This design was run with a modified .lib file in place of the original IHP SG13G2 PDK's. Gate delays, capacitances and power were changed (see the excerpt below), so these are not the results of the original IHP SG13G2. The PDK's .lef, .gds and wire RC files are unchanged.

**src/rtl/serial_add_sub.sv**
```systemverilog
// serial_add_sub
//   Bit-serial adder/subtractor. One result bit is produced per clock, LSB
//   first. Subtraction is done as A + ~B + 1: B is inverted at acceptance
//   and the initial carry is set to 1.
//
// Ports
//   clk    in   sole clock, rising edge
//   rst    in   synchronous active-high reset
//   start  in   request a new operation (accepted in IDLE or DONE)
//   m      in   mode: 0 = A+B, 1 = A-B (sampled with start)
//   A, B   in   WIDTH-bit operands (sampled with start)
//   busy   out  high while the serial operation runs
//   done   out  one-cycle pulse when S/c/v have just been updated
//   S      out  WIDTH-bit result, modulo 2^WIDTH
//   c      out  carry out of MSB (subtract: 1 = no borrow)
//   v      out  signed overflow
//
// state | meaning
// ------+--------------------------------------------------------------
// IDLE  | waiting for start; outputs hold last result
// RUN   | one bit per cycle, WIDTH cycles, busy=1
// DONE  | S/c/v freshly loaded, done=1; start here begins the next op

module serial_add_sub #(
  parameter int WIDTH = 4
) (
  input  logic             clk,
  input  logic             rst,
  input  logic             start,
  input  logic             m,
  input  logic [WIDTH-1:0] A,
  input  logic [WIDTH-1:0] B,
  output logic             busy,
  output logic             done,
  output logic [WIDTH-1:0] S,
  output logic             c,
  output logic             v
);

  localparam int IDX_W = (WIDTH > 1) ? $clog2(WIDTH) : 1;
  localparam logic [IDX_W-1:0] LAST_IDX = IDX_W'(WIDTH - 1);

  typedef enum logic [1:0] {
    IDLE = 2'd0,
    RUN  = 2'd1,
    DONE = 2'd2
  } state_t;

  state_t           state_q, state_d;
  logic [WIDTH-1:0] a_q, a_d;
  logic [WIDTH-1:0] b_q, b_d;
  logic [WIDTH-1:0] sum_q, sum_d;
  logic             carry_q, carry_d;
  logic [IDX_W-1:0] idx_q, idx_d;
  logic [WIDTH-1:0] s_q, s_d;
  logic             c_q, c_d;
  logic             v_q, v_d;
  logic             busy_q, busy_d;
  logic             done_q, done_d;

  logic             sum_bit;
  logic             carry_out;

  always_comb begin
    state_d   = state_q;
    a_d       = a_q;
    b_d       = b_q;
    sum_d     = sum_q;
    carry_d   = carry_q;
    idx_d     = idx_q;
    s_d       = s_q;
    c_d       = c_q;
    v_d       = v_q;
    busy_d    = 1'b0;
    done_d    = 1'b0;

    sum_bit   = a_q[0] ^ b_q[0] ^ carry_q;
    carry_out = (a_q[0] & b_q[0]) | (carry_q & (a_q[0] ^ b_q[0]));

    case (state_q)
      IDLE, DONE: begin
        state_d = IDLE;
        if (start) begin
          a_d     = A;
          b_d     = B ^ {WIDTH{m}};
          carry_d = m;
          idx_d   = '0;
          sum_d   = '0;
          state_d = RUN;
          busy_d  = 1'b1;
        end
      end

      RUN: begin
        a_d     = a_q >> 1;
        b_d     = b_q >> 1;
        sum_d   = {sum_bit, sum_q[WIDTH-1:1]};
        carry_d = carry_out;
        idx_d   = idx_q + IDX_W'(1);
        busy_d  = 1'b1;
        if (idx_q == LAST_IDX) begin
          // On the MSB cycle carry_q is the carry into the MSB, so the
          // overflow flag can be formed here without a separate register.
          state_d = DONE;
          busy_d  = 1'b0;
          done_d  = 1'b1;
          idx_d   = '0;
          s_d     = {sum_bit, sum_q[WIDTH-1:1]};
          c_d     = carry_out;
          v_d     = carry_q ^ carry_out;
        end
      end

      default: begin
        state_d = IDLE;
      end
    endcase
  end

  always_ff @(posedge clk) begin
    if (rst) begin
      state_q <= IDLE;
      a_q     <= '0;
      b_q     <= '0;
      sum_q   <= '0;
      carry_q <= 1'b0;
      idx_q   <= '0;
      s_q     <= '0;
      c_q     <= 1'b0;
      v_q     <= 1'b0;
      busy_q  <= 1'b0;
      done_q  <= 1'b0;
    end else begin
      state_q <= state_d;
      a_q     <= a_d;
      b_q     <= b_d;
      sum_q   <= sum_d;
      carry_q <= carry_d;
      idx_q   <= idx_d;
      s_q     <= s_d;
      c_q     <= c_d;
      v_q     <= v_d;
      busy_q  <= busy_d;
      done_q  <= done_d;
    end
  end

  assign busy = busy_q;
  assign done = done_q;
  assign S    = s_q;
  assign c    = c_q;
  assign v    = v_q;

endmodule

```
**config.mk**
```make
export PLATFORM = ihp-sg13g2
export DESIGN_NAME = serial_add_sub
export DESIGN_NICKNAME = d
export VERILOG_FILES = /design/src/rtl/serial_add_sub.sv
export SDC_FILE = /design/constraint.sdc
export NUM_CORES = 1
export LEC_CHECK = 0
export ABC_AREA = 0
export BUFFER_PORTS_ARGS = -buffer_cell sg13g2_buf_2
export CORE_MARGIN = 20
export CORE_UTILIZATION = 49
export DETAILED_ROUTE_END_ITERATION = 6
export HOLD_SLACK_MARGIN = 0.12
export LIB_FILES = /design/modified/sg13g2_stdcell_typ_1p20V_25C.lib
export PLACE_DENSITY = 0.76
export SLEW_MARGIN = 20
export SYNTH_ARGS = -nofsm -noshare
export SYNTH_HDL_FRONTEND = slang
export SYNTH_SLANG_ARGS = --single-unit
```
**constraint.sdc**
```tcl
create_clock -name clk -period 0.86 [get_ports clk]
set_input_delay 0.129 -clock clk [delete_from_list [all_inputs] [get_ports clk]]
set_output_delay 0.129 -clock clk [all_outputs]
set_load 0.02 [all_outputs]
```
**ihp-sg13g2_excerpts/config.mk**
```make
# Some lines of ihp-sg13g2/config.mk
# The design's config.mk overrides what is set with ?=.
export DONT_USE_CELLS += \
sg13g2_lgcp_1 \
sg13g2_sighold \
sg13g2_slgcp_1 \
sg13g2_dfrbp_2
export CORE_MARGIN ?= 17.5
export PLACE_DENSITY ?= 0.65
export MIN_ROUTING_LAYER    ?= Metal2
export MAX_ROUTING_LAYER    ?= Metal5
```
**ihp-sg13g2_excerpts/tech.lef**
```lef
# Some lines of ihp-sg13g2/lef/sg13g2_tech.lef
LAYER Metal1
  TYPE ROUTING ;
  DIRECTION HORIZONTAL ;
  PITCH 0.42 ;
  WIDTH 0.16 ;
END Metal1
LAYER Metal2
  TYPE ROUTING ;
  DIRECTION VERTICAL ;
  PITCH 0.48 ;
  WIDTH 0.20 ;
END Metal2
LAYER Metal3
  TYPE ROUTING ;
  DIRECTION HORIZONTAL ;
  PITCH 0.42 ;
  WIDTH 0.20 ;
END Metal3
LAYER Metal4
  TYPE ROUTING ;
  DIRECTION VERTICAL ;
  PITCH 0.48 ;
  WIDTH 0.20 ;
END Metal4
LAYER Metal5
  TYPE ROUTING ;
  DIRECTION HORIZONTAL ;
  PITCH 0.42 ;
  WIDTH 0.20 ;
END Metal5
# Some lines of ihp-sg13g2/lef/sg13g2_stdcell.lef
SITE CoreSite
  CLASS CORE ;
  SIZE 0.48 BY 3.78 ;
END CoreSite
```
**ihp-sg13g2_excerpts/setRC.tcl**
```tcl
# Some lines of ihp-sg13g2/setRC.tcl
# kohm/um and pF/um, for estimates until the routed wires are extracted.
set_layer_rc -layer Metal2 -resistance 2.53519E-03 -capacitance 1.69121E-04
set_layer_rc -layer Metal3 -resistance 1.54329E-03 -capacitance 1.82832E-04
set_layer_rc -layer Metal4 -resistance 6.31424E-04 -capacitance 1.66454E-04
set_layer_rc -layer Metal5 -resistance 6.84051E-04 -capacitance 8.57431E-05
set_wire_rc -signal -resistance 2.07259E-03 -capacitance 1.73072E-04
set_wire_rc -clock -resistance 2.48603E-03 -capacitance 1.44812E-04
```
**ihp-sg13g2_excerpts/modified/cells.lib**
```liberty
/* Modified .lib (not the original IHP SG13G2 values) */
/* Excerpt of the modified library that the flow read. Cells: for some kinds of gate, the type with
   the most instances after synthesis of the first run. Some cells of the worst setup path after
   synthesis of the first run are included. Delay tables are given for some arcs of that path, cut
   to the rows and columns near its slews and loads. Further tables are examples, with their first
   few index points only. Everything else is left out. */
/* /design/modified/sg13g2_stdcell_typ_1p20V_25C.lib (modified) */
library (sg13g2_stdcell_typ_1p20V_25C) {
  delay_model : table_lookup;
  capacitive_load_unit (1,pf);
  leakage_power_unit : "1pW";
  time_unit : "1ns";
  voltage_unit : "1V";
  nom_voltage : 1.2;
  power_lut_template (POWER_7x7ds1) {
    variable_1 : input_transition_time;
    variable_2 : total_output_net_capacitance;
  }
  lu_table_template (TIMING_DELAY_7x7ds1) {
    variable_1 : input_net_transition;
    variable_2 : total_output_net_capacitance;
  }
  power_lut_template (passive_POWER_7x1ds1) {
    variable_1 : input_transition_time;
  }
  cell (sg13g2_a21oi_1) {
    area : 9.072;
    cell_leakage_power : 145.386;
    pin (Y) {
      direction : "output";
      function : "!((A1*A2)+B1)";
      max_capacitance : 0.3;
      timing () {
        related_pin : "A1";
        timing_sense : negative_unate;
        timing_type : combinational;
        cell_rise (TIMING_DELAY_7x7ds1) {
          index_1 ("0.0186, 0.0966");
          index_2 ("0.001, 0.0234");
          values ( \
            "0.0455029, 0.173342", \
            "0.0704684, 0.204827" \
          );
        }
      }
      internal_power () {
        related_pin : "B1";
        rise_power (POWER_7x7ds1) {
          index_1 ("0.0186, 0.0966");
          index_2 ("0.001, 0.0234");
          values ( \
            "0.00178587, 0.00214219", \
            "0.00173854, 0.00194401" \
          );
        }
      }
    }
    pin (A1) {
      direction : "input";
      capacitance : 0.00277281;
    }
    pin (A2) {
      direction : "input";
      capacitance : 0.00280553;
    }
    pin (B1) {
      direction : "input";
      capacitance : 0.00264803;
    }
  }
  cell (sg13g2_and3_1) {
    area : 12.7008;
    cell_leakage_power : 159.862;
    pin (X) {
      direction : "output";
      function : "(A*B*C)";
      max_capacitance : 0.3;
      timing () {
        related_pin : "A";
        timing_sense : positive_unate;
        timing_type : combinational;
        cell_rise (TIMING_DELAY_7x7ds1) {
          index_1 ("0.0186, 0.0966");
          index_2 ("0.001, 0.0234, 0.039");
          values ( \
            "0.0782133, 0.143992, 0.18224", \
            "0.105879, 0.172102, 0.2106" \
          );
        }
      }
    }
    pin (A) {
      direction : "input";
      capacitance : 0.00233286;
    }
    pin (B) {
      direction : "input";
      capacitance : 0.00231326;
    }
    pin (C) {
      direction : "input";
      capacitance : 0.00232068;
    }
  }
  cell (sg13g2_buf_1) {
    area : 7.2576;
    cell_leakage_power : 159.96;
    pin (X) {
      direction : "output";
      function : "A";
      max_capacitance : 0.3;
    }
    pin (A) {
      direction : "input";
      capacitance : 0.00298767;
    }
  }
  cell (sg13g2_buf_4) {
    area : 14.5152;
    pin (X) {
      direction : "output";
      function : "A";
      max_capacitance : 1.2;
      timing () {
        related_pin : "A";
        timing_sense : positive_unate;
        timing_type : combinational;
        cell_fall (TIMING_DELAY_7x7ds1) {
          index_1 ("0.0186, 0.0966, 0.174");
          index_2 ("0.001, 0.0936");
          values ( \
            "0.0655668, 0.132978", \
            "0.104837, 0.173308", \
            "0.130751, 0.201412" \
          );
        }
      }
    }
    pin (A) {
      direction : "input";
      capacitance : 0.00488684;
    }
  }
  cell (sg13g2_dfrbpq_1) {
    area : 48.9888;
    cell_leakage_power : 847.457;
    pin (Q) {
      direction : "output";
      function : "IQ";
      max_capacitance : 0.3;
      timing () {
        related_pin : "CLK";
        timing_sense : non_unate;
        timing_type : rising_edge;
        cell_rise (TIMING_DELAY_7x7ds1) {
          index_1 ("0.0186, 0.0966");
          index_2 ("0.001, 0.0234");
          values ( \
            "0.132865, 0.188323", \
            "0.164801, 0.220747" \
          );
        }
      }
    }
    pin (CLK) {
      direction : "input";
      capacitance : 0.00337901;
      internal_power () {
        rise_power (passive_POWER_7x1ds1) {
          index_1 ("0.0186, 0.0966");
          values ( \
            "0.0101631, 0.00980766" \
          );
        }
      }
    }
    pin (D) {
      direction : "input";
      capacitance : 0.00173194;
    }
    pin (RESET_B) {
      direction : "input";
      capacitance : 0.00620573;
    }
    ff (IQ,IQN) {
      clear : "RESET_B'";
      clocked_on : "CLK";
      next_state : "D";
    }
  }
  cell (sg13g2_inv_1) {
    area : 5.4432;
    cell_leakage_power : 86.9444;
    pin (Y) {
      direction : "output";
      function : "!(A)";
      max_capacitance : 0.3;
      timing () {
        related_pin : "A";
        timing_sense : negative_unate;
        timing_type : combinational;
        cell_rise (TIMING_DELAY_7x7ds1) {
          index_1 ("0.0186, 0.0966, 0.174");
          index_2 ("0.001, 0.0234");
          values ( \
            "0.0259115, 0.10697", \
            "0.0501901, 0.160498", \
            "0.0623187, 0.202898" \
          );
        }
      }
    }
    pin (A) {
      direction : "input";
      capacitance : 0.00364166;
    }
  }
  cell (sg13g2_nand2_1) {
    area : 7.2576;
    cell_leakage_power : 72.3086;
    pin (Y) {
      direction : "output";
      function : "!(A*B)";
      max_capacitance : 0.3;
      internal_power () {
        related_pin : "B";
        rise_power (POWER_7x7ds1) {
          index_1 ("0.0186, 0.0966, 0.174");
          index_2 ("0.001, 0.0234");
          values ( \
            "0.00113171, 0.00121731", \
            "0.0010432, 0.00113833", \
            "0.0011107, 0.00110255" \
          );
        }
      }
    }
    pin (A) {
      direction : "input";
      capacitance : 0.0032611;
    }
    pin (B) {
      direction : "input";
      capacitance : 0.00336528;
    }
  }
  cell (sg13g2_nand3_1) {
    area : 9.072;
    pin (Y) {
      direction : "output";
      function : "!(A*B*C)";
      max_capacitance : 0.3;
      timing () {
        related_pin : "C";
        timing_sense : negative_unate;
        timing_type : combinational;
        cell_fall (TIMING_DELAY_7x7ds1) {
          index_1 ("0.0966, 0.174");
          index_2 ("0.001, 0.0234");
          values ( \
            "0.0961558, 0.259565", \
            "0.115871, 0.290212" \
          );
        }
      }
    }
    pin (A) {
      direction : "input";
      capacitance : 0.00325414;
    }
    pin (B) {
      direction : "input";
      capacitance : 0.00340072;
    }
    pin (C) {
      direction : "input";
      capacitance : 0.00336646;
    }
  }
  cell (sg13g2_nor2_1) {
    area : 7.2576;
    cell_leakage_power : 118.581;
    pin (Y) {
      direction : "output";
      function : "!(A+B)";
      max_capacitance : 0.3;
    }
    pin (A) {
      direction : "input";
      capacitance : 0.00346638;
    }
    pin (B) {
      direction : "input";
      capacitance : 0.00332773;
    }
  }
  cell (sg13g2_nor2b_2) {
    area : 12.7008;
    pin (Y) {
      direction : "output";
      function : "!(A+!B_N)";
      max_capacitance : 0.6;
      timing () {
        related_pin : "B_N";
        timing_sense : positive_unate;
        timing_type : combinational;
        cell_rise (TIMING_DELAY_7x7ds1) {
          index_1 ("0.0186, 0.0966");
          index_2 ("0.001, 0.0468, 0.078");
          values ( \
            "0.104481, 0.284596, 0.404027", \
            "0.155057, 0.335329, 0.455139" \
          );
        }
      }
    }
    pin (A) {
      direction : "input";
      capacitance : 0.00646568;
    }
    pin (B_N) {
      direction : "input";
      capacitance : 0.00305574;
    }
  }
  cell (sg13g2_nor3_2) {
    area : 16.3296;
    pin (Y) {
      direction : "output";
      function : "!(A+B+C)";
      max_capacitance : 0.6;
      timing () {
        related_pin : "A";
        timing_sense : negative_unate;
        timing_type : combinational;
        cell_rise (TIMING_DELAY_7x7ds1) {
          index_1 ("0.0186, 0.0966, 0.174");
          index_2 ("0.001, 0.0468, 0.078");
          values ( \
            "0.0928611, 0.365102, 0.547733", \
            "0.126204, 0.401488, 0.58478", \
            "0.146001, 0.430399, 0.613743" \
          );
        }
      }
    }
    pin (A) {
      direction : "input";
      capacitance : 0.00656605;
    }
    pin (B) {
      direction : "input";
      capacitance : 0.00655705;
    }
    pin (C) {
      direction : "input";
      capacitance : 0.00635191;
    }
  }
  cell (sg13g2_o21ai_1) {
    area : 9.072;
    cell_leakage_power : 115.242;
    pin (Y) {
      direction : "output";
      function : "!((A1+A2)*B1)";
      max_capacitance : 0.3;
      timing () {
        related_pin : "A1";
        timing_sense : negative_unate;
        timing_type : combinational;
        cell_rise (TIMING_DELAY_7x7ds1) {
          index_1 ("0.0186, 0.0966");
          index_2 ("0.001, 0.0234");
          values ( \
            "0.0688467, 0.230336", \
            "0.0982087, 0.263713" \
          );
        }
      }
    }
    pin (A1) {
      direction : "input";
      capacitance : 0.0043493;
    }
    pin (A2) {
      direction : "input";
      capacitance : 0.00430937;
    }
    pin (B1) {
      direction : "input";
      capacitance : 0.00414042;
    }
  }
  cell (sg13g2_tiehi) {
    area : 7.2576;
    cell_leakage_power : 69.0987;
    pin (L_HI) {
      direction : "output";
      function : "1";
    }
  }
  cell (sg13g2_xor2_1) {
    area : 14.5152;
    cell_leakage_power : 210.691;
    pin (X) {
      direction : "output";
      function : "(A^B)";
      max_capacitance : 0.3;
      timing () {
        related_pin : "A";
        timing_sense : non_unate;
        timing_type : combinational;
        cell_rise (TIMING_DELAY_7x7ds1) {
          index_1 ("0.0186, 0.0966");
          index_2 ("0.001, 0.0234");
          values ( \
            "0.0522663, 0.169694", \
            "0.0777322, 0.199153" \
          );
        }
      }
    }
    pin (A) {
      direction : "input";
      capacitance : 0.00574527;
    }
    pin (B) {
      direction : "input";
      capacitance : 0.00513561;
    }
  }
}
```
The following results are with the modified .lib, not the original.
# After elaboration in Yosys (flattened, before gate mapping)
# Index checks and enable logic that the tools add are counted.
[classes] div=0 mux=18 n_shift=0 n_mul=0 n_bitwise=8 n_eq_ne=5 add_sub_neg=1 magnitude_cmp=0 reduce_logical=6
[op_table] op="one-hot mux 4 bit (2 select lines)" count=3
[op_table] op="two-way mux 4 bit" count=3
[op_table] op="one-hot mux 2 bit (2 select lines)" count=2
[op_table] op="two-way mux 2 bit" count=3
[op_table] op="two-way mux 1 bit" count=5
[op_table] op="== test 2 bit, second input constant" count=2
[op_table] op="!= test 2 bit, second input constant" count=2
[op_table] op="one-hot mux 1 bit (2 select lines)" count=2
[op_table] op="AND reduction 2 bit" count=2
[op_table] op="OR reduction 2 bit" count=2
[op_table] op="bitwise XOR 4 bit" count=1
[op_table] op="bitwise XOR 1 bit" count=3
[op_table] op="adder 2 x 1 -> 2 bit, second input constant" count=1
[op_table] op="AND 1 bit" count=2
[op_table] op="== test 2 x 1 -> 1 bit, second input constant" count=1
[op_table] op="zero test 2 bit" count=1
[op_table] op="nonzero test 2 bit" count=1
[op_table] op="NOT 1 bit" count=1
[op_table] op="bitwise OR 1 bit" count=1
[totals] input_bits=12 latchBits=0 wordCells=49 reg_bits=25 n_memories=0 mem_bits_rw=0 romBits=0 out_inout_bits=8

# Longest topological paths before layout
# Gate-level depths: netlist of the first run.
[logic_depth] depth_word=4 ltp_mapped=5 depth_no_buf=4

# Least setup slack after synthesis of the first run
# Ideal clock, no wire load.
[synth_path] path_type="register to register" startpoint="register state_q[0]" endpoint="register v_q, in the netlist v" t_required_ps=754 path_buffers=1 synth_period_minus_slack_ps=906 arrival_ps=800 setup_ps=106 path_stages_with_launch=6 path_slack_ps=-46 cell_sequence="dfrbpq_1 -> nor2b_2 -> nand3_1 -> buf_4 -> nor3_2 -> nor3_1"
[synth_via] elab_chain_cells=2
[synth_rtl] element="start: declaration" line="49" text="state_t state_q, state_d;"
[synth_rtl] element="start signal: assignment" line="134" text="state_q <= state_d;"
[synth_rtl] element="== test 2 x 1 -> 1 bit" line="80" text="case (state_q)"
[synth_rtl] element="AND reduction 2 bit (no line)"
[synth_rtl] element="end signal: assignment" line="142" text="v_q <= v_d;"
[synth_rtl] element="end: declaration" line="57" text="logic v_q, v_d;"
# No other way between the ends.
# A chain may end at the register's enable or synchronous reset.

# Final worst setup path of the first run
[layout_path] startpoint="register state_q[0]" endpoint="register carry_q"
[layout_via] elab_chain_cells=4 word_cells_on_any_way=8 classes_between="eq/ne: 3; mux: 1; reduce/logical: 4"
[layout_rtl] element="== test 2 bit / zero test 2 bit (equally long branches)" line="80"
[layout_rtl] element="OR reduction 2 bit" line="80"
[layout_rtl] element="!= test 2 bit (no line) / nonzero test 2 bit (equally long branches)"
[layout_rtl] element="AND reduction 2 bit (no line)"
[layout_rtl] element="end signal: assignment" line="138" text="carry_q <= carry_d;"
[layout_rtl] element="end: declaration" line="53" text="logic carry_q, carry_d;"
# Several ways; a longest one is shown, not always the timed one.

# Cells and area after synthesis of the first run, for the excerpt's cell types
[synth_cells_by_type] lib_cell="dfrbpq_1" count=24 area_um2=1175.7
[synth_cells_by_type] lib_cell="nand2_1" count=18 area_um2=130.6
[synth_cells_by_type] lib_cell="a21oi_1" count=17 area_um2=154.2
[synth_cells_by_type] lib_cell="nor2_1" count=13 area_um2=94.3
[synth_cells_by_type] lib_cell="xor2_1" count=4 area_um2=58.1
[synth_cells_by_type] lib_cell="buf_1" count=3 area_um2=21.8
[synth_cells_by_type] lib_cell="buf_4" count=2 area_um2=29.0
[synth_cells_by_type] lib_cell="and3_1" count=2 area_um2=25.4
[synth_cells_by_type] lib_cell="inv_1" count=2 area_um2=10.9
[synth_cells_by_type] lib_cell="nor3_2" count=1 area_um2=16.3
[synth_cells_by_type] lib_cell="nor2b_2" count=1 area_um2=12.7
[synth_cells_by_type] lib_cell="nand3_1" count=1 area_um2=9.1
[synth_cells_by_type] lib_cell="o21ai_1" count=1 area_um2=9.1
[synth_cells_by_type] lib_cell="tiehi" count=1 area_um2=7.3
[synth_cells_by_type] lib_cell="other types (7)" count=22 area_um2=235.5
[synth_cells_by_type] lib_cell="all cells" count=112 area_um2=1990.0

# Cell delays on the worst setup path before layout of the first run
# Ideal clock, no wire load.
[synth_launch] path_type="register to register" launch_clock_arrival_ns=0.0000
[synth_path_arcs] lib_cell="dfrbpq_1" pins="CLK -> Q" edge_in_out="rise -> rise" in_slew_ns=0.0000 fanout=2 load_pF=0.0065 cell_delay_ns=0.1389
[synth_path_arcs] lib_cell="nor2b_2" pins="B_N -> Y" edge_in_out="rise -> rise" in_slew_ns=0.0326 fanout=8 load_pF=0.0276 cell_delay_ns=0.2184
[synth_path_arcs] lib_cell="nand3_1" pins="C -> Y" edge_in_out="rise -> fall" in_slew_ns=0.1733 fanout=1 load_pF=0.0047 cell_delay_ns=0.1443
[synth_path_arcs] lib_cell="buf_4" pins="A -> X" edge_in_out="fall -> fall" in_slew_ns=0.0868 fanout=8 load_pF=0.0293 cell_delay_ns=0.1208
[synth_path_arcs] lib_cell="nor3_2" pins="A -> Y" edge_in_out="fall -> rise" in_slew_ns=0.0408 fanout=1 load_pF=0.0034 cell_delay_ns=0.1166
[synth_path_arcs] lib_cell="nor3_1" pins="C -> Y" edge_in_out="rise -> fall" in_slew_ns=0.0850 fanout=1 load_pF=0.0017 cell_delay_ns=0.0615
[synth_path_end] arrival_ns=0.8005 t_required_ns=0.7545 path_slack_ns=-0.0460

The following results are with the modified .lib, not the original.
==> impl_metrics.tcl, run 1 <==
set metrics [dict create \
    vias 916 \
    grt_max_degree 8 \
    whs_path_depth 3 \
    synth-seq-cells 24 \
    layout_worst_path_cycle_share_pct 114 \
    drtIter0Drc 75 \
    tap_cells 0 \
    cts_root_buf "buf_2" \
    end_kind "register" \
    placedCellCount 162 \
    finalClockSkew_ns 0.00597 \
    reg2reg_to "carry_q$_SDFFE_PP0P_" \
    reg2reg_depth 6 \
    final_cells 178 \
    cap_violations 0 \
    gp_congestion 0.514 \
    dp_slack_ns -0.107 \
    setup_viol 21 \
    drv_fanout 0 \
    cts_num_sinks 24 \
    grt_pass1_wl_um 5700 \
    die-area_sq_um 10800 \
    clkTransAtPathRegs_ns 0.08 \
    required_ns 1.00 \
    track_usage_pct 5.00 \
    grt_pass1_vias 902 \
    start_util_pct 51.9 \
    worstMarginPinSlew_ns 0.203 \
    diodes 0 \
    syn2layout_area_growth_pct 34.5 \
    slew_violations 0 \
    core_sq_um 3830 \
    hpwl_um 2640 \
    antenna_found_initial 0 \
    hold_viol_final 0 \
    dr.pass1.iters 4 \
    syn-cell-area_sq_um 1990 \
    cts_buffer_depth 2 \
    leakagePower_nw 110 \
    cts_tree "done" \
    status "finished with violations" \
    setup_tns_ns -1.61 \
    grt_use_metal2_pct 14.5 \
    port_buffers 19 \
    start_kind "register" \
    holdWs_ns 0.136 \
    wire_per_inst_um 20.6 \
    htreeDepth 2 \
    crit_type "register to register" \
    regToRegSetupSlack_ns -0.12 \
    die_w_um 104 \
    crit_path_max_fanout 6 \
    syn_inst 112 \
    gr-usage-metal3_pct 6.62 \
    drive_gt1_share_pct 32.6 \
    final_nets 192 \
    grtUsagemetal4_pct 0 \
    yosysWarnings 1 \
    yosysSeqAreaShare_pct 59.1 \
    rows 16 \
    power_density_nw_per_um2 735 \
    nFillCells 194 \
    grt.overflow.total 0 \
    die_h_um 104 \
    ant_nets 0 \
    violations "setup timing" \
    setup_slack_ns -0.122 \
    numCtsBuffers 5 \
    io_pins 20 \
    max_freq_ghz 1.02 \
    wl_um 3670 \
    relSlewSlack_pct 91.9 \
    rsz0062_at_grt "yes" \
    utilization_pct 69.9 \
    min_from "A[2]" \
    holdPathEnd "a_q[2]$_SDFFE_PP0P_" \
    ir_drop_uv 7350 \
    drc 0 \
    syn_area_per_cell_sq_um 17.8 \
    synth_cell_type_count 21 \
    hp-class "primary input to register" \
    clock_latency_ns 0.23 \
    busiest_layer "Metal2" \
    cp_data_arrival_time_ns 1.12 \
    timing.rr.start "state_q[0]$_SDFFE_PP0P_" \
    viasPerCell 5.15 \
    fin_crit_ns 0.982 \
]
-- worst max path at each step --
stage                             from                    end  slack [ns]  cells after the start
6_report       state_q[0]$_SDFFE_PP0P_   carry_q$_SDFFE_PP0P_       -0.12                      6
5_1_grt        state_q[0]$_SDFFE_PP0P_    a_q[0]$_SDFFE_PP0P_       -0.19                      7
4_1_cts        state_q[0]$_SDFFE_PP0P_  idx_q[1]$_SDFFE_PP0P_       -0.09                      6
3_5_place_dp   state_q[0]$_SDFFE_PP0P_         v$_SDFFE_PP0P_       -0.11                      5
3_3_place_gp   state_q[0]$_SDFFE_PP0P_         v$_SDFFE_PP0P_       -0.08                      5
2_1_floorplan  state_q[0]$_SDFFE_PP0P_         v$_SDFFE_PP0P_       -0.04                      5
-- stage by stage --
step / power (mW) / area, sq um
floorplan: 1.57 / 2160
global placement: 1.63 / 2380
detailed placement: 1.63 / 2380
CTS: 1.96 / 2580
global route: 2.05 / 2680
finish: 1.97 / 2680
-- logic make-up after synthesis --
kind of cell,share of synthesized area [%]
xor gates and xnor gates,4.38
buffers and inverters,4.01
AOI/OAI and AO/OA,14.2
other,0.365
and+or+nand+nor,18.0
DFF,59.1
-- cell usage after synthesis --
cell type / number / area [sq um]
xnor2_1: 2 / 29.0
nand3_1: 1 / 9.07
nand2_1: 18 / 131
dfrbpq_1: 24 / 1180
buf_2: 2 / 18.1
nor3_1: 3 / 27.2
o21ai_1: 1 / 9.07
nor2b_2: 1 / 12.7
nor2_1: 13 / 94.3
buf_1: 3 / 21.8
nor2_2: 1 / 10.9
nor2b_1: 2 / 18.1
buf_4: 2 / 29.0
tiehi: 1 / 7.26
xor2_1: 4 / 58.1
a21oi_1: 17 / 154
nand3b_1: 1 / 12.7
inv_1: 2 / 10.9
a22oi_1: 11 / 119
and3_1: 2 / 25.4
nor3_2: 1 / 16.3
-- where the power goes --
group | switching, mW | internal [mW]
sequential | 0.0250 | 1.42
clock | 0.254 | 0.0759
combinational | 0.116 | 0.0741
total | 0.394 | 1.57
-- metal layers --
layer   up-vias  wire length [um]  part of all wire (%)
Metal1      507                 -                     -
Metal2      388              2190                    60
Metal3       21              1400                    38
Metal5        -                 0                     0
Metal4        0                81                   2.2
-- timing repair --
action / in CTS / in global routing
endpoints found under the hold margin: 4 / 0
resized for setup: 6 / 20
endpoints found under the setup margin: 23 / 23
hold buffers: 7 / 0
pin swaps: 11 / 12
setup buffers: 2 / 2
-- registers in the layout, indices dropped and copies added, names as in the netlist --
register  flops
sum_q         3
S             4
v             1
b_q           4
idx_q         2
c             1
a_q           4
state_q       2
busy          1
done          1
carry_q       1
-- cell usage in the layout, fill, tap and decap left out, drive strengths merged --
master,Yosys,routed
nor2b,3,3
dlygate4sd3,0,7
dfrbpq,24,24
a22oi,11,11
xor2,4,4
a21oi,17,17
nand2,18,18
nand3b,1,1
nor3,4,4
buf,7,43
tiehi,1,24
inv,2,2
and3,2,2
nor2,14,14
nand3,1,1
xnor2,2,2
o21ai,1,1
-- critical path, stage by stage, from the launching register on --
cell	delay [ns]
dfrbpq_1	0.17
nor2b_2	0.19
buf_2	0.14
nor2_2	0.07
buf_2	0.14
a22oi_1	0.09
a21oi_1	0.08
-- layout make-up --
class                      instances  area (sq um)  share of cell area (%)
clock buffer                       5          45.4                    1.69
inverter                           2          10.9                   0.407
multi-input combinational         78           822                    30.7
sequential                        24          1180                    43.9
tie                               24           174                    6.50
timing repair buffer              45           450                    16.8
Power figures use the tool's default switching activity.
==> inputs of run 2 (changes only) <==
CORE_MARGIN = 22   (was 20)
CORE_UTILIZATION = 51   (was 49)
CTS_BUF_LIST = sg13g2_buf_4 sg13g2_buf_8   (was unset)
PLACE_DENSITY = 0.78   (was 0.76)
The following results are with the modified .lib, not the original.
==> run 2 against run 1 <==
- the flow still finishes with violations (setup timing)
- routed wire length is 4.6% lower
- clock-buffer cell count stayed put
- cell count is 4.5% lower
- utilization is 2.3 points lower
- critical path depth is 1 lower
- power is 3.0% higher
- hold slack worse by 0.0093 ns
- register-to-register slack better by 0.05 ns
- global-route usage is 0.23 points lower
- setup slack better by 0.049 ns
- combinational power is 12% lower
- first-iteration DRC count is 53% lower
- highest routed layer unchanged
==> impl_metrics.tcl, run 2 (synthesized netlist as in run 1, its figures left out) <==
set metrics [dict create \
    viasPerCell 5.25 \
    clkTransAtPathRegs_ns 0.05 \
    setup_slack_ns -0.0728 \
    crit_chain "nor2b_2, nand3_1, buf_4, nand2_1, a21oi_1" \
    finalClockSkew_ns 0.00439 \
    drv_fanout 0 \
    ant_nets 0 \
    htreeDepth 2 \
    required_ns 0.98 \
    utilization_pct 67.6 \
    track_usage_pct 4.77 \
    vias 892 \
    dp_slack_ns -0.0848 \
    power_density_nw_per_um2 801 \
    grt_pass1_vias 919 \
    rsz0062_at_grt "yes" \
    fin_crit_ns 0.933 \
    violations "setup timing" \
    seq_area_sq_um 1180 \
    start_kind "register" \
    cts_root_buf "buf_4" \
    placedCellCount 163 \
    cts_tree "done" \
    start_util_pct 53.1 \
    grtUsagemetal4_pct 0.178 \
    drive_gt1_share_pct 25.9 \
    port_buffers 19 \
    setup_viol 23 \
    nFillCells 188 \
    critPathTopFamily "simple AND/OR/NAND/NOR gates" \
    relSlewSlack_pct 92.4 \
    syn2layout_area_growth_pct 27.2 \
    drtIter0Drc 35 \
    diodes 0 \
    crit_type "register to register" \
    numCtsBuffers 5 \
    antenna_found_initial 0 \
    crit_path_max_fanout 7 \
    grt.overflow.total 0 \
    cap_violations 0 \
    holdWs_ns 0.126 \
    grt_use_metal2_pct 12.9 \
    clock_latency_ns 0.21 \
    hpwl_um 2780 \
    die_h_um 106 \
    leakagePower_nw 112 \
    drc 0 \
    die-area_sq_um 11300 \
    final_cells 170 \
    hold_viol_final 0 \
    status "finished with violations" \
    busiest_layer "Metal2" \
    core_sq_um 3740 \
    grt_max_degree 9 \
    final_nets 184 \
    cp_data_arrival_time_ns 1.05 \
    cpPeakStageDelay_ns 0.22 \
    dr.pass1.iters 4 \
    max_freq_ghz 1.07 \
    layout_worst_path_cycle_share_pct 108 \
    gr-usage-metal3_pct 6.85 \
    crit_slowest_cell "nand3_1" \
    cts_buffer_depth 2 \
    end_kind "register" \
    multi_input_area_sq_um 766 \
    hp-class "primary input to register" \
    cts_num_sinks 24 \
    die_w_um 106 \
    path_buf_inv 1 \
    wire_per_inst_um 20.6 \
    grt_pass1_wl_um 5670 \
    rows 16 \
    tap_cells 0 \
    slew_violations 0 \
    final_cell_mix "25 x buf_2, 24 x tiehi, 23 x dfrbpq_1" \
    setup_tns_ns -1.01 \
    ir_drop_uv 4840 \
    wl_um 3500 \
    worstMarginPinSlew_ns 0.190 \
    final_common_cell "buf_2" \
    gp_congestion 0.536 \
    io_pins 20 \
]
-- run 2: changes by cell type in the layout (fill, tap and decap cells not counted), moves of 3 or more --
cell | before | now
buf_4 | 2 | 6
a21oi_2 | 6 | 3
buf_2 | 30 | 25
dlygate4sd3_1 | 7 | 1
nand2_2 | 11 | 3
a21oi_1 | 11 | 14
nand2_1 | 7 | 15
-- run 2: power by group --
part | switching [mW] | internal, mW
logic | 0.107 | 0.0607
clock network | 0.261 | 0.140
registers | 0.0233 | 1.44
total | 0.392 | 1.64
-- run 2: worst paths after layout --
path,startpoint,to,slack (ns),cells after the start
setup / recovery,state_q[0]$_SDFFE_PP0P_,S[3]$_SDFFE_PP0P_,-0.07,5
hold / removal,rst,state_q[0]$_SDFFE_PP0P_,0.13,2
setup reg to reg,state_q[0]$_SDFFE_PP0P_,S[3]$_SDFFE_PP0P_,-0.07,5
hold reg to reg,S[0]$_SDFFE_PP0P_,S[0]$_SDFFE_PP0P_,0.28,2
-- run 2: cell type report --
type,count,area share (%)
Clock buffer,5,2.87
Multi-Input combinational cell,78,30.3
Timing Repair Buffer,37,13.0
Tie cell,24,6.88
Inverter,2,0.430
Sequential cell,24,46.5
-- run 2: timing repair --
item	in CTS	in global routing
endpoints found under the hold margin	2	0
endpoints found under the setup margin	23	24
cloned	0	0
pin swaps	7	6
setup buffers	1	0
hold buffers	1	0
gates resized for setup	6	6
-- run 2: worst register-to-register path, stage by stage (launching register included) --
cell      delay [ns]
dfrbpq_2        0.17
nor2b_2         0.17
nand3_1         0.22
buf_4           0.17
nand2_1         0.06
a21oi_1         0.06
-- run 2: per-stage QoR --
stage                     power [mW]  area [sq um]
after global placement          1.62          2390
after detailed placement        1.63          2390
after global routing            2.09          2530
after CTS                       2.04          2510
after floorplan                 1.57          2160
final                           2.03          2530
-- run 2: routing by layer --
metal | up-vias | wire length [um]
Metal1 | 497 | -
Metal2 | 370 | 1910
Metal3 | 25 | 1430
Metal4 | 0 | 163
Metal5 | - | 0
==> inputs of run 3 (changes only) <==
CORE_AREA = 22 22 85 88   (was unset)
CORE_MARGIN = unset   (was 22)
CORE_UTILIZATION = unset   (was 51)
DIE_AREA = 0 0 107 110   (was unset)
PLACE_DENSITY = 0.75   (was 0.78)
clock period = 1 ns   (was 0.86 ns; I/O delays follow)
The following results are with the modified .lib, not the original.
==> run 3 against run 2 <==
- the run now ends clean
- critical path depth rose by 1
- flip-flop and latch count did not move
- power fell by 14%
==> impl_metrics.tcl, run 3 (synthesized netlist as in run 1, its figures left out) <==
set metrics [dict create \
    wl_um 3380 \
    drive_gt1_share_pct 21.3 \
    antenna_found_initial 0 \
    required_ns 1.10 \
    io_pins 20 \
    routed-wl-metal4_um 84 \
    hpwl_um 2650 \
    drtIter0Drc 47 \
    worstMarginPinSlew_ns 0.190 \
    die_w_um 107 \
    reg2reg_depth 6 \
    cts_buffer_depth 2 \
    drc 0 \
    cap_violations 0 \
    port_buffers 19 \
    setup_tns_ns 0 \
    holdPathEnd "a_q[1]$_SDFFE_PP0P_" \
    die_h_um 110 \
    cts_root_buf "buf_4" \
    relSlewSlack_pct 92.4 \
    crit_type "register to register" \
    die-area_sq_um 11800 \
    viasPerCell 5.29 \
    power_density_nw_per_um2 695 \
    htreeDepth 2 \
    tap_cells 0 \
    nFillCells 222 \
    regToRegSetupSlack_ns 0.04 \
    clkTransAtPathRegs_ns 0.05 \
    wl_metal3_um 1450 \
    final_cell_mix "24 x dfrbpq_1, 24 x tiehi, 24 x buf_2" \
    diodes 0 \
    finalClockSkew_ns 0.00305 \
    cp_data_arrival_time_ns 1.06 \
    ant_nets 0 \
    wire_per_inst_um 20.0 \
    grt_pass1_wl_um 5440 \
    ir_drop_uv 20100 \
    cts_num_sinks 24 \
    start_kind "register" \
    layout_worst_path_cycle_share_pct 96.1 \
    min_from "A[1]" \
    timing.rr.start "state_q[0]$_SDFFE_PP0P_" \
    max_freq_ghz 1.04 \
    cts_tree "done" \
    utilization_pct 61.9 \
    crit_path_max_fanout 5 \
    grt_pass1_vias 920 \
    rsz0062_at_grt "yes" \
    end_kind "register" \
    startpoint "state_q[0]$_SDFFE_PP0P_" \
    numCtsBuffers 5 \
    drv_fanout 0 \
    core_sq_um 4040 \
    rows 17 \
    syn2layout_area_growth_pct 25.6 \
    wl_metal2_um 1840 \
    hp-class "primary input to register" \
    fin_crit_ns 0.961 \
    clock_latency_ns 0.21 \
    setup_viol 0 \
    dr.pass1.iters 4 \
    status "finished, final reports clean" \
    slew_violations 0 \
    reg2reg_to "sum_q[2]$_SDFFE_PP0P_" \
    hold_viol_final 0 \
    whs_path_depth 3 \
    grt_max_degree 9 \
    gp_congestion 0.505 \
    final_nets 183 \
    track_usage_pct 4.27 \
    grt.overflow.total 0 \
    leakagePower_nw 134 \
    start_util_pct 49.3 \
    vias 894 \
]
run 3: cell count changes in the layout (fill, tap and decap cells not counted), sizes merged:
cell / delta
buf: -1
run 3: area by class of cell:
| type | instances | area (sq um) | share of cell area, % |
|---|---|---|---|
| clock buffers | 5 | 72.6 | 2.90 |
| repair buffers | 36 | 330 | 13.2 |
| flip-flops and latches | 24 | 1180 | 47.0 |
| inverters | 2 | 10.9 | 0.435 |
| multi-input cells | 78 | 737 | 29.5 |
| tie cells | 24 | 174 | 6.97 |
run 3: through the flow:
stage	cells	power [mW]	cell area, sq um	worst slack, ns	hold slack (ns)
detailed placement	158	1.40	2360	-0.00757	0.267
finish	169	1.74	2500	0.0388	0.140
CTS	166	1.75	2460	0.00123	0.131
global placement	158	1.40	2360	0.0412	0.262
floorplan	135	1.35	2160	0.0940	0.209
global route	169	1.80	2500	-0.0455	0.136
run 3: worst max-delay path: stages, from the launching register on:
cell and delay (ns):
dfrbpq_1 0.16, nor2b_2 0.13, buf_1 0.09, nor2_2 0.16
buf_2 0.16, a22oi_1 0.07, nor2_1 0.09
run 3: repair_timing:
action                                  4_1_cts  5_1_grt
hold endpoints to repair                      3        0
gates resized for setup                       0        6
endpoints found under the setup margin        5       22
pin swaps                                     0       11
setup buffers                                 2        3
hold buffers                                  1        0
run 3: worst max path at each step:
| stage | end | slack [ns] | cells past startpoint |
|---|---|---|---|
| 4_1_cts | v$_SDFFE_PP0P_ | 0.001 | 5 |
| 3_5_place_dp | v$_SDFFE_PP0P_ | -0.008 | 5 |
| 6_report | sum_q[2]$_SDFFE_PP0P_ | 0.04 | 6 |
| 2_1_floorplan | v$_SDFFE_PP0P_ | 0.09 | 5 |
| 3_3_place_gp | v$_SDFFE_PP0P_ | 0.04 | 5 |
| 5_1_grt | v$_SDFFE_PP0P_ | -0.05 | 5 |
run 3: power breakdown:
group	internal, mW	total, mW	switching [mW]
registers	1.23	1.25	0.0195
clock network	0.120	0.340	0.220
logic	0.0537	0.145	0.0915
run 3: per-layer routing:
layer	vias to the layer above	part of all wire, %	track usage, %
Metal5	-	0	0
Metal4	0	2.5	0
Metal3	13	43	6.27
Metal2	387	54	11.4
Metal1	494	-	-
